==> src/rtl/serial_addsub_ctrl_if.sv <==
// Start/operand request and result/status return bundle between the ALU
// sequencer (master) and the bit-serial add/sub controller (slave).
interface serial_addsub_ctrl_if #(
  parameter int WIDTH = 8
);
  logic             start;
  logic             op_sub;
  logic [WIDTH-1:0] a;
  logic [WIDTH-1:0] b;
  logic             busy;
  logic             done;
  logic [WIDTH-1:0] result;
  logic             cout;
  logic             ovf;

  modport master (
    output start, op_sub, a, b,
    input  busy, done, result, cout, ovf
  );

  modport slave (
    input  start, op_sub, a, b,
    output busy, done, result, cout, ovf
  );
endinterface

==> src/rtl/serial_addsub_ctrl.sv <==
// Bit-serial add/subtract: one full-adder cell reused LSB-first over WIDTH cycles.
// Result in WIDTH cycles from the start edge; start is ignored while busy.
module serial_addsub_ctrl #(
  parameter int WIDTH = 8,
  parameter int CNT_W = 5
) (
  input  logic               clk,
  input  logic               reset,
  serial_addsub_ctrl_if.slave bus
);

  typedef enum logic [1:0] {
    S_IDLE = 2'd0,
    S_RUN  = 2'd1,
    S_DONE = 2'd2
  } state_t;

  state_t           state_q;
  logic [WIDTH-1:0] a_sr_q;
  logic [WIDTH-1:0] b_sr_q;
  // Only the upper WIDTH-1 partial-sum bits are kept; the newest bit joins at the MSB.
  logic [WIDTH-2:0] r_sr_q;
  logic             carry_q;
  logic [CNT_W-1:0] cnt_q;
  logic [WIDTH-1:0] result_q;
  logic             cout_q;
  logic             ovf_q;

  logic             sum_d;
  logic             carry_d;
  logic [WIDTH-1:0] r_full_d;
  logic             last_bit;

  assign sum_d    = a_sr_q[0] ^ b_sr_q[0] ^ carry_q;
  assign carry_d  = (a_sr_q[0] & b_sr_q[0]) | (a_sr_q[0] & carry_q) | (b_sr_q[0] & carry_q);
  assign r_full_d = {sum_d, r_sr_q};
  assign last_bit = (cnt_q == CNT_W'(WIDTH - 1));

  always_ff @(posedge clk or posedge reset) begin
    if (reset) begin
      state_q  <= S_IDLE;
      a_sr_q   <= '0;
      b_sr_q   <= '0;
      r_sr_q   <= '0;
      carry_q  <= 1'b0;
      cnt_q    <= '0;
      result_q <= '0;
      cout_q   <= 1'b0;
      ovf_q    <= 1'b0;
    end else begin
      case (state_q)
        S_IDLE: begin
          if (bus.start) begin
            // Subtract as a + ~b + 1: invert B and seed the carry with 1.
            a_sr_q  <= bus.a;
            b_sr_q  <= bus.op_sub ? ~bus.b : bus.b;
            carry_q <= bus.op_sub;
            cnt_q   <= '0;
            state_q <= S_RUN;
          end
        end
        S_RUN: begin
          a_sr_q  <= {1'b0, a_sr_q[WIDTH-1:1]};
          b_sr_q  <= {1'b0, b_sr_q[WIDTH-1:1]};
          r_sr_q  <= r_full_d[WIDTH-1:1];
          carry_q <= carry_d;
          cnt_q   <= cnt_q + CNT_W'(1);
          if (last_bit) begin
            result_q <= r_full_d;
            cout_q   <= carry_d;
            ovf_q    <= carry_q ^ carry_d;
            state_q  <= S_DONE;
          end
        end
        S_DONE: state_q <= S_IDLE;
        default: state_q <= S_IDLE;
      endcase
    end
  end

  assign bus.busy   = (state_q != S_IDLE);
  assign bus.done   = (state_q == S_DONE);
  assign bus.result = result_q;
  assign bus.cout   = cout_q;
  assign bus.ovf    = ovf_q;

endmodule

==> src/flat_wrapper.sv <==
// flat-port wrapper written by rule: the top's interface ports become plain ports
module serial_addsub_ctrl_flat 
#(
  parameter int WIDTH = 8,
  parameter int CNT_W = 5
)
  (clk, reset, bus_start, bus_op_sub, bus_a, bus_b, bus_busy, bus_done, bus_result, bus_cout, bus_ovf);
  serial_addsub_ctrl_if #(.WIDTH(WIDTH)) bus_i ();
  input  logic clk;
  input  logic reset;
  input wire logic [$bits(bus_i.start)-1:0] bus_start;
  input wire logic [$bits(bus_i.op_sub)-1:0] bus_op_sub;
  input wire logic [$bits(bus_i.a)-1:0] bus_a;
  input wire logic [$bits(bus_i.b)-1:0] bus_b;
  output wire logic [$bits(bus_i.busy)-1:0] bus_busy;
  output wire logic [$bits(bus_i.done)-1:0] bus_done;
  output wire logic [$bits(bus_i.result)-1:0] bus_result;
  output wire logic [$bits(bus_i.cout)-1:0] bus_cout;
  output wire logic [$bits(bus_i.ovf)-1:0] bus_ovf;
  assign bus_i.start = bus_start;
  assign bus_i.op_sub = bus_op_sub;
  assign bus_i.a = bus_a;
  assign bus_i.b = bus_b;
  assign bus_busy = bus_i.busy;
  assign bus_done = bus_i.done;
  assign bus_result = bus_i.result;
  assign bus_cout = bus_i.cout;
  assign bus_ovf = bus_i.ovf;
  serial_addsub_ctrl #(.WIDTH(WIDTH), .CNT_W(CNT_W)) u_core (.clk(clk), .reset(reset), .bus(bus_i));
endmodule
==> config.mk <==
export PLATFORM = asap7
export DESIGN_NAME = serial_addsub_ctrl_flat
export DESIGN_NICKNAME = d
export VERILOG_FILES = /design/src/rtl/serial_addsub_ctrl_if.sv /design/src/rtl/serial_addsub_ctrl.sv /design/src/flat_wrapper.sv
export SDC_FILE = /design/constraint.sdc
export NUM_CORES = 1
export LEC_CHECK = 0
export CORE_MARGIN = 1
export CORE_UTILIZATION = 50
export CORNER = WC
export CTS_CLUSTER_DIAMETER = 5
export CTS_CLUSTER_SIZE = 8
export DETAILED_ROUTE_END_ITERATION = 16
export DONT_BUFFER_PORTS = 1
export HOLD_SLACK_MARGIN = 15.0
export PLACE_DENSITY = 0.72
export SLEW_MARGIN = 5
export SYNTH_ARGS = -nofsm -noshare
export SYNTH_HDL_FRONTEND = slang
export SYNTH_SLANG_ARGS = --single-unit
export TNS_END_PERCENT = 5
==> constraint.sdc <==
# times in ps, capacitances in fF
create_clock -name clk -period 420 [get_ports clk]
set_input_delay 84 -clock clk [delete_from_list [all_inputs] [get_ports clk]]
set_output_delay 84 -clock clk [all_outputs]
set_load 1 [all_outputs]
==> results of run 1 <==
## power by group through the flow
stage	clock, mW	combinational [mW]	sequential [mW]
final	0.0469	0.176	0.179
after detailed placement	0	0.176	0.182
after global routing	0.0501	0.188	0.183
after global placement	0	0.174	0.182
after floorplan	0	0.164	0.177
after CTS	0.0468	0.178	0.179
## flip-flops by register name (all words and copies together) (netlist names)
register and cells:
u_core.bus.ovf 1, u_core.a_sr_q 8, u_core.carry_q 1, u_core.bus.cout 1
u_core.state_q 2, u_core.bus.result 8, u_core.b_sr_q 8, u_core.cnt_q 5
u_core.r_sr_q 7
## through the flow
step                instance area, sq um  power [mW]  cells
finish                             34.47      0.4024    309
global route                       34.47      0.4204    309
CTS                                34.44      0.4040    309
detailed placement                 33.39      0.3583    296
global placement                   33.39      0.3560    296
floorplan                          31.92      0.3413    242
## kinds of logic (layout without fill, tap and decap cells)
group           Yosys count  in the layout  synth area share
fa+ha+maj                 1              1          0.006767
buf+inv                  46             57           0.07927
simple gates             53             53            0.1547
flops                    41             41            0.5152
xor+xnor                  9              9           0.04785
compound gates           51             51            0.1948
other cells               1             41          0.001450
## cell type report
cell class	count	area (sq um)	area share
Sequential cell	41	15.54	0.4509
Multi-Input combinational cell	114	12.19	0.3536
Tie cell	41	1.793	0.05203
Inverter	37	1.662	0.04822
Tap cell	56	1.633	0.04738
Timing Repair Buffer	12	0.9623	0.02792
Clock buffer	7	0.6124	0.01777
Clock inverter	1	0.07290	0.002115
## routing by layer
metal  vias to the layer above  global-route usage
M7                           -                   0
M6                           0                   0
M5                           0             0.02990
M4                          21             0.02995
M3                          79              0.1162
M2                        1025              0.1448
M1                         714                   -
## how the worst min path moves through the flow
stage,startpoint,endpoint,depth (start not counted)
6_report,bus_a[7],u_core.a_sr_q[7]$_DFFE_PP0P_,2
5_1_grt,bus_a[7],u_core.a_sr_q[7]$_DFFE_PP0P_,2
4_1_cts,bus_a[7],u_core.a_sr_q[7]$_DFFE_PP0P_,2
3_5_place_dp,u_core.b_sr_q[7]$_DFFE_PP0P_,u_core.b_sr_q[7]$_DFFE_PP0P_,1
3_3_place_gp,u_core.b_sr_q[7]$_DFFE_PP0P_,u_core.b_sr_q[7]$_DFFE_PP0P_,1
2_1_floorplan,u_core.b_sr_q[7]$_DFFE_PP0P_,u_core.b_sr_q[7]$_DFFE_PP0P_,1
## repair_timing
item | 4_1_cts | 5_1_grt
hold endpoints to repair | 28 | 0
hold buffers | 5 | 0
endpoints found under the setup margin | 0 | 1
gates resized for setup | 0 | 1
## cells in the final DEF, fill, tap and decap left out
cell	instances
AO22x1	2
DFFASRHQNx1	41
BUFx4f	1
OR2x2	3
FAx1	1
OR3x1	3
OAI21x1	1
INVx3	2
XOR2x2	3
TIEHIx1	41
NAND2x1	5
AND2x2	12
AND3x1	19
AO21x1	11
NOR2x1	10
OR4x2	1
XNOR2x2	6
AOI21x1	17
OA211x2	1
INVx1	35
INVx2	1
BUFx8	1
AO222x2	6
OAI22x1	1
BUFx2	16
BUFx5	1
AO32x1	1
OA21x2	11
==> reports/results.txt, run 1 <==
Status: completed
Crit path DAT: 319 ps
VDD IR-drop max: 0.002969 V
Die area: 95.39 sq um
Crit path launch: u_core.state_q[1]$_DFFE_PP0P_
DP Worst Slack: 49.27 ps
Crit-path max cell delay: 109 ps
Reg clk slew, reported paths: 58 ps
WL per Instance: 1.518 um
IO Port Bufs: 0
Ports: 32
Worst path buffer plus inverter count: 2
M2 wire length: 190 um
HPWL after DPL: 340.4 um
Fin. max-slew vios: 0
FF-to-FF path depth: 4
Cell Int Power: 258.3 uW
TritonCTS Sinks: 41
CP Data Required Time: 336 ps
Initial DRC count: 23
Final Setup Violations: 0
First-pass GRT wire length: 796 um
Max Cap Viol: 0
Total setup buffers inserted after CTS: 0
Synth unique cells: 26
Worst min-delay path category: input pin to flip-flop
Sw Share: 0.3573
Max Fclk: 2.484 GHz
Worst setup path category: flip-flop to primary output
Gr ovfl total: 0
Sequential-to-total area share from yosys stat: 0.5152
Capturing point of the worst reg2reg path: u_core.bus.result[7]$_DFFE_PP0P_
Die height: 9.767 um
Period utilization: 0.9585
Synthesis-stage register bit count: 41
Uppermost layer routed: M5
DR pass1 iterations: 4
DR vias: 1,839
Final core occ: 0.5904
RD Place Congestion: 0.5096
Crit. End Element: primary output
Skew final: 10.09 ps
DRC: 0
CTS tree: done
Worst setup SP type: flip-flop
Top post-synthesis cells by area: DFFASRHQNx1 52%, AOI21x1 6.6%, AND3x1 5.5%
Cells after Synth: 202
Die width: 9.767 um
Clk buf depth: 2
Most frequent cells after synthesis: 41 x DFFASRHQNx1, 36 x INVx1, 19 x AND3x1
Clock Power Share: 0.117
End of the critical path: bus_busy
Starting Density: 0.5167
Final setup margin: 17.42 ps
Mapped Avg Cell Area: 0.1493 sq um
Rows: 28
M4 Wirelength: 38 um
Pin count of the biggest net entering global routing: 28
NetSw: 143.8 uW
FF-to-FF setup slack: 43 ps
Ys Warns: 1
NumNets Final: 273
Final Hold Vio Count: 0
Setup TNS: 0 ps
Area leader, netlist: DFFASRHQNx1
Most frequent cell after synthesis: DFFASRHQNx1
Hold Slack: 22.43 ps
Reg power frac: 0.445
Worst relative slew slack: 0.4451
M3 wire length: 214 um
Number of global-route vias before repair: 1,763
Final WL: 469 um
Worst path slowest cell: DFFASRHQNx1
Post-route antenna net violation count: 0
WP depth: 3
Top delay family on crit path: flip-flops
Slew @ Worst Pin: 177.6 ps
FF-to-FF Start: u_core.cnt_q[1]$_DFFE_PP0P_
Comb pwr share: 0.438
Min Clock Period, post-route: 402.6 ps
Root buf cell: BUFx2
Top FF cell, synth: DFFASRHQNx1
Num CTS Buffers: 5
Post-synth top area share: 0.5152
Clock latency on the worst-skew pair: 80 ps
PD cells: 11,680 nW/um^2
N_diodes: 0
Mapped Area: 30.17 sq um
GRT Total Usage: 0.06465
Ys async rst share: 1.000
FILL cells: 316
Floorplan core area: 58.38 sq um
Crit-path cells: BUFx4f -> NAND2x1 -> BUFx2
Crit Path Max Fanout: 22
Unrepaired setup endpoints after global routing: no
Share of cells above drive strength 1: 0.2569
Area grow syn2layout: 14.26%
H-tree depth: 2
P_leak: 289.2 nW
Vias per cell: 5.951
Power figures use the tool's default switching activity.
==> run 2: changes to the inputs <==
PLACE_DENSITY = 0.68   (was 0.72)
==> run 2 against run 1 <==
  * First-iteration DRC count is 61% higher
  * Global-route usage is 0.10 points higher
  * Worst setup slack better by 2.7 ps
  * Combinational power hardly changed
  * Cell count stayed put
  * Routed wire length is 2.6% higher
  * Hold slack better by 2.2 ps
  * Register-to-register slack worse by 3 ps
  * Sequential cell count stayed put
  * Non-clock buffer count stayed put
  * Largest cell class unchanged
  * Largest power group unchanged
  * Highest routed layer unchanged
==> reports/results.txt, run 2 (synthesized netlist as in run 1, its figures left out) <==
Status: completed
Clk buf depth: 2 (unchanged)
Worst relative slew slack: 0.5404 (+0.09535)
Skew final: 7.375 ps (-2.711 ps)
Worst setup path category: flip-flop to primary output
First-pass GRT wire length: 808 um (+1.5%)
Vias per cell: 6.036 (+1.4%)
End of the critical path: bus_busy
Die width: 9.767 um (unchanged)
M4 Resource Use GR: 0.02910 (-0.0008435)
GRT Max-Usage Layer: M2
Capturing point of the worst reg2reg path: u_core.bus.result[7]$_DFFE_PP0P_
Root buf cell: BUFx2
Crit. End Element: primary output
Die area: 95.39 sq um (unchanged)
M2 wire length: 195 um (+2.6%)
Floorplan core area: 58.38 sq um (unchanged)
GR Util M3: 0.1172 (+0.0009709)
CTS tree: done
Starting Density: 0.5167 (unchanged)
Period utilization: 0.9520 (-0.006511)
Commonest cells after routing, fill and taps aside: 41 x DFFASRHQNx1, 41 x TIEHIx1, 35 x INVx1, 19 x AND3x1, 17 x AOI21x1
DRC: 0 (unchanged)
P_leak: 287.4 nW (-0.62%)
Ports: 32 (unchanged)
Post-Layout Cell Count: 309 (unchanged)
DR pass1 iterations: 4 (unchanged)
Total setup buffers inserted after CTS: 0 (unchanged)
IO Port Bufs: 0 (unchanged)
Gr ovfl total: 0 (unchanged)
CP Data Required Time: 336 ps (about the same)
Share of cells above drive strength 1: 0.2569 (unchanged)
Min Clock Period, post-route: 399.8 ps (-2.735 ps)
Max Fclk: 2.501 GHz (+0.68%)
DR vias: 1,865 (+1.4%)
Slew @ Worst Pin: 147.1 ps (-30.51 ps)
Max Cap Viol: 0 (unchanged)
M2 GRT Util: 0.1480 (+0.003184)
Worst min-delay path category: input pin to flip-flop
Rows: 28 (unchanged)
Area grow syn2layout: 14.16% (about the same)
NumNets Final: 273 (unchanged)
Crit Path Max Fanout: 22 (unchanged)
Setup TNS: 0 ps (unchanged)
Pin count of the biggest net entering global routing: 23 (-18%)
Worst setup SP type: flip-flop
Final setup margin: 20.15 ps (+2.735 ps)
Reg clk slew, reported paths: 55 ps (-3 ps)
Unrepaired setup endpoints after global routing: no
Hold wc startpoint: bus_a[7]
Final Setup Violations: 0 (unchanged)
M3 wire length: 218 um (+1.9%)
TritonCTS Sinks: 41 (unchanged)
N_diodes: 0 (unchanged)
Die height: 9.767 um (unchanged)
Final core occ: 0.5899 (about the same)
Initial DRC count: 37 (+61%)
Number of global-route vias before repair: 1,752 (-0.62%)
WL per Instance: 1.557 um (+2.6%)
Crit path DAT: 316 ps (-3 ps)
Placed instance count: 296 (unchanged)
FF-to-FF Start: u_core.cnt_q[0]$_DFFE_PP0P_
Crit path launch: u_core.state_q[1]$_DFFE_PP0P_
DP Worst Slack: 49.07 ps (-0.2012 ps)
FF-to-FF path depth: 4 (unchanged)
VDD IR-drop max: 0.002545 V (-14%)
M4 Wirelength: 37 um (-2.6%)
HPWL after DPL: 351.6 um (+3.3%)
Clock latency on the worst-skew pair: 79 ps (about the same)
Post-route antenna net violation count: 0 (unchanged)
Final WL: 481 um (+2.6%)
H-tree depth: 2 (unchanged)
Num CTS Buffers: 5 (unchanged)
RD Place Congestion: 0.5183 (+1.7%)
PD cells: 11,670 nW/um^2 (about the same)
Final Hold Vio Count: 0 (unchanged)
Hold Crit Depth: 2 (unchanged)
GRT Total Usage: 0.06566 (+0.001015)
FF-to-FF setup slack: 40 ps (-3 ps)
Fin. max-slew vios: 0 (unchanged)
==> run 2: how the worst min path moves through the flow <==
stage	endpoint	slack (ps)
3_5_place_dp	u_core.b_sr_q[6]$_DFFE_PP0P_	85
3_3_place_gp	u_core.b_sr_q[7]$_DFFE_PP0P_	83
2_1_floorplan	u_core.b_sr_q[7]$_DFFE_PP0P_	78
5_1_grt	u_core.a_sr_q[7]$_DFFE_PP0P_	17
4_1_cts	u_core.b_sr_q[7]$_DFFE_PP0P_	16
6_report	u_core.a_sr_q[7]$_DFFE_PP0P_	25
==> run 2: what timing repair did <==
action / 4_1_cts / 5_1_grt
gates resized for setup: 0 / 1
hold buffers: 4 / 1
hold endpoints to repair: 23 / 1
endpoints found under the setup margin: 0 / 1
==> run 2: power by group <==
part | switching [mW] | leakage [nW] | internal [mW]
clock | 0.0279 | 10.0 | 0.0184
sequential | 0.0309 | 98.0 | 0.148
combinational | 0.0847 | 179 | 0.0919
==> run 2: cell type report <==
type / count / area (sq um)
fill: 344 / 23.94
sequential: 41 / 15.54
multi-input combinational: 114 / 12.19
tie: 41 / 1.793
inverter: 37 / 1.662
tap: 56 / 1.633
timing repair buffer: 12 / 0.9331
clock buffer: 7 / 0.6124
clock inverter: 1 / 0.07290
==> run 2: metrics by stage <==
| step | power [mW] | hold slack, ps | instance area [sq um] |
|---|---|---|---|
| detailed placement | 0.3592 | 85.00 | 33.36 |
| finish | 0.4020 | 24.60 | 34.44 |
| floorplan | 0.3413 | 78.02 | 31.92 |
| CTS | 0.4048 | 15.90 | 34.34 |
| global placement | 0.3566 | 82.70 | 33.36 |
| global route | 0.4209 | 17.03 | 34.44 |
==> run 2: worst max-delay path, stage by stage (launching register included) <==
cell	delay [ps]
DFFASRHQNx1	108
BUFx4f	57
NAND2x1	34
BUFx2	37
==> run 2: layer usage <==
| metal | part of all wire | vias to the layer above |
|---|---|---|
| M4 | 0.077 | 27 |
| M6 | 0 | 0 |
| M2 | 0.41 | 1045 |
| M5 | 0.062 | 0 |
| M3 | 0.45 | 79 |
| M1 | - | 714 |
| M7 | 0 | - |
==> run 3: changes to the inputs <==
CORE_UTILIZATION = 30   (was 50)
PLACE_DENSITY = not set   (was 0.68)
==> run 3 against run 2 <==
  * Design area is 2.0% higher
  * Critical endpoint unchanged
  * Largest power group unchanged
  * Sequential power barely moved
  * Worst setup slack lost 3.9 ps
  * Sequential cell count unchanged
  * Maximum frequency fell by 0.95%
  * Critical path depth stayed put
  * Register-to-register slack worse by 6 ps
  * Power up 0.56%
  * Via count up 2.4%
  * Sequential share of layout area shrank 0.90 points
  * Largest cell class unchanged
  * Die area is 52% higher
  * Cell count is 6.1% higher
==> reports/results.txt, run 3 (synthesized netlist as in run 1, its figures left out) <==
Period utilization: 0.9612 (+0.009172)
Final instance area: 35.14 sq um (+2.0%)
Root buf cell: BUFx2
Clock latency on the worst-skew pair: 82 ps (+3 ps)
Status: completed
Floorplan core area: 97.10 sq um (+66%)
Commonest cells after routing, fill and taps aside: 41 x DFFASRHQNx1, 41 x TIEHIx1, 35 x INVx1, 19 x AND3x1, 18 x BUFx2
Max Fclk: 2.477 GHz (-0.95%)
Crit-path max cell delay: 109 ps (about the same)
Top delay family on crit path: flip-flops
Initial DRC count: 32 (-14%)
Final core occ: 0.3619 (-0.2280)
PD cells: 11,500 nW/um^2 (-1.4%)
GRT Total Usage: 0.04470 (-0.02097)
DRC: 0 (unchanged)
Crit path DAT: 320 ps (+4 ps)
Worst path slowest cell: DFFASRHQNx1
Post-DP Area: 33.81 sq um (+1.4%)
Die height: 12.03 um (+23%)
Final Setup Violations: 0 (unchanged)
Crit-path cells: BUFx4f -> NAND2x1 -> BUFx2
FILL cells: 478 (+39%)
Fin. max-slew vios: 0 (unchanged)
Worst path buffer plus inverter count: 2 (unchanged)
WP depth: 3 (unchanged)
Skew final: 9.314 ps (+1.939 ps)
P_leak: 291.3 nW (+1.4%)
Multi-input combinational cell area: 12.19 sq um (unchanged)
Reg clk slew, reported paths: 62 ps (+7 ps)
Final Hold Vio Count: 0 (unchanged)
Pin count of the biggest net entering global routing: 26 (+13%)
Share of cells above drive strength 1: 0.2656 (+0.008708)
Setup TNS: 0 ps (unchanged)
Area grow syn2layout: 16.48%
Capturing point of the worst reg2reg path: u_core.cnt_q[1]$_DFFE_PP0P_
Worst setup path category: flip-flop to primary output
H-tree depth: 2 (unchanged)
HPWL after DPL: 371.4 um (+5.6%)
Starting Density: 0.3107 (-0.2061)
FF-to-FF path depth: 5 (+1)
Rows: 36 (+29%)
Crit Path Max Fanout: 22 (unchanged)
Post-route antenna net violation count: 0 (unchanged)
Die area: 144.6 sq um (+52%)
N_diodes: 0 (unchanged)
First-pass GRT wire length: 860 um (+6.4%)
Die width: 12.03 um (+23%)
Number of global-route vias before repair: 1,805 (+3.0%)
Min Clock Period, post-route: 403.7 ps (+3.852 ps)
TritonCTS Sinks: 41 (unchanged)
Crit. End Element: primary output
DR vias: 1,910 (+2.4%)
Worst relative slew slack: 0.5576 (+0.01714)
FF-to-FF setup slack: 34 ps (-6 ps)
CTS tree: done
Clk buf depth: 2 (unchanged)
WL per Instance: 1.555 um (-0.11%)
Num CTS Buffers: 5 (unchanged)
Vias per cell: 5.823 (-3.5%)
Ports: 32 (unchanged)
Crit path launch: u_core.state_q[1]$_DFFE_PP0P_
RD Place Congestion: 0.4984 (-3.8%)
Unrepaired setup endpoints after global routing: no
Worst setup SP type: flip-flop
Register Area: 15.54 sq um (unchanged)
IO Port Bufs: 0 (unchanged)
Gr ovfl total: 0 (unchanged)
VDD IR-drop max: 0.003073 V (+21%)
DR pass1 iterations: 2 (-2)
Final WL: 510 um (+6.0%)
FF-to-FF Start: u_core.state_q[1]$_DFFE_PP0P_
End of the critical path: bus_busy
CP Data Required Time: 336 ps (about the same)
Max Cap Viol: 0 (unchanged)
NumNets Final: 276 (+1.1%)
Worst min-delay path category: input pin to flip-flop
Slew @ Worst Pin: 141.6 ps (-5.485 ps)
## run 3: changes by cell type in the layout (fill, tap and decap cells not counted), sizes merged
cell  before  now
INV       38   39
BUF       19   21
## run 3: layout make-up
class	count	share of cell area
clock buffers	6	0.01535
flip-flops and latches	41	0.4423
multi-input cells	114	0.3469
well taps	72	0.05975
inverters	37	0.04730
clock inverters	2	0.004564
repair buffers	15	0.03278
tie cells	41	0.05104
## run 3: how the worst min path moves through the flow
stage	startpoint	end	slack, ps	cells after the start
4_1_cts	bus_start	u_core.b_sr_q[7]$_DFFE_PP0P_	15	2
5_1_grt	bus_a[7]	u_core.a_sr_q[7]$_DFFE_PP0P_	20	2
6_report	bus_a[7]	u_core.a_sr_q[7]$_DFFE_PP0P_	24	2
3_5_place_dp	u_core.b_sr_q[6]$_DFFE_PP0P_	u_core.b_sr_q[6]$_DFFE_PP0P_	85	1
2_1_floorplan	u_core.b_sr_q[7]$_DFFE_PP0P_	u_core.b_sr_q[7]$_DFFE_PP0P_	78	1
3_3_place_gp	u_core.b_sr_q[6]$_DFFE_PP0P_	u_core.b_sr_q[6]$_DFFE_PP0P_	84	1
## run 3: timing repair
item	in CTS	in global routing
setup endpoints to repair	1	1
gates resized for setup	1	1
pin swaps	0	0
hold endpoints to repair	18	1
setup buffers	0	1
hold buffers	6	1
## run 3: layer usage
metal | track usage | vias to the layer above | wire (um)
M2 | 0.1029 | 1091 | 219
M6 | 0 | 0 | 0
M4 | 0.02281 | 10 | 50
M7 | 0 | - | 0
M5 | 0.008418 | 0 | 8
M3 | 0.08514 | 89 | 232
M1 | - | 720 | -
## run 3: worst register-to-register path: cells and delay by family, from the launching register on
kind | cells | stage delay, ps
buf+inv | 3 | 130
compound gates | 2 | 124
flops | 1 | 109
## run 3: power by group
part | total, mW | switching [mW] | internal [mW]
clock | 0.0482 | 0.0305 | 0.0177
sequential | 0.179 | 0.0307 | 0.148
combinational | 0.177 | 0.0850 | 0.0922
## run 3: metrics by stage
stage / setup slack [ps] / power, mW / std cells / hold slack (ps)
after CTS: 4.179 / 0.4065 / 326 / 15.15
final: 16.30 / 0.4042 / 328 / 24.09
after floorplan: 61.34 / 0.3413 / 242 / 78.02
after global placement: 44.74 / 0.3565 / 312 / 84.46
after global routing: 1.316 / 0.4241 / 328 / 19.58
after detailed placement: 42.87 / 0.3589 / 312 / 84.90
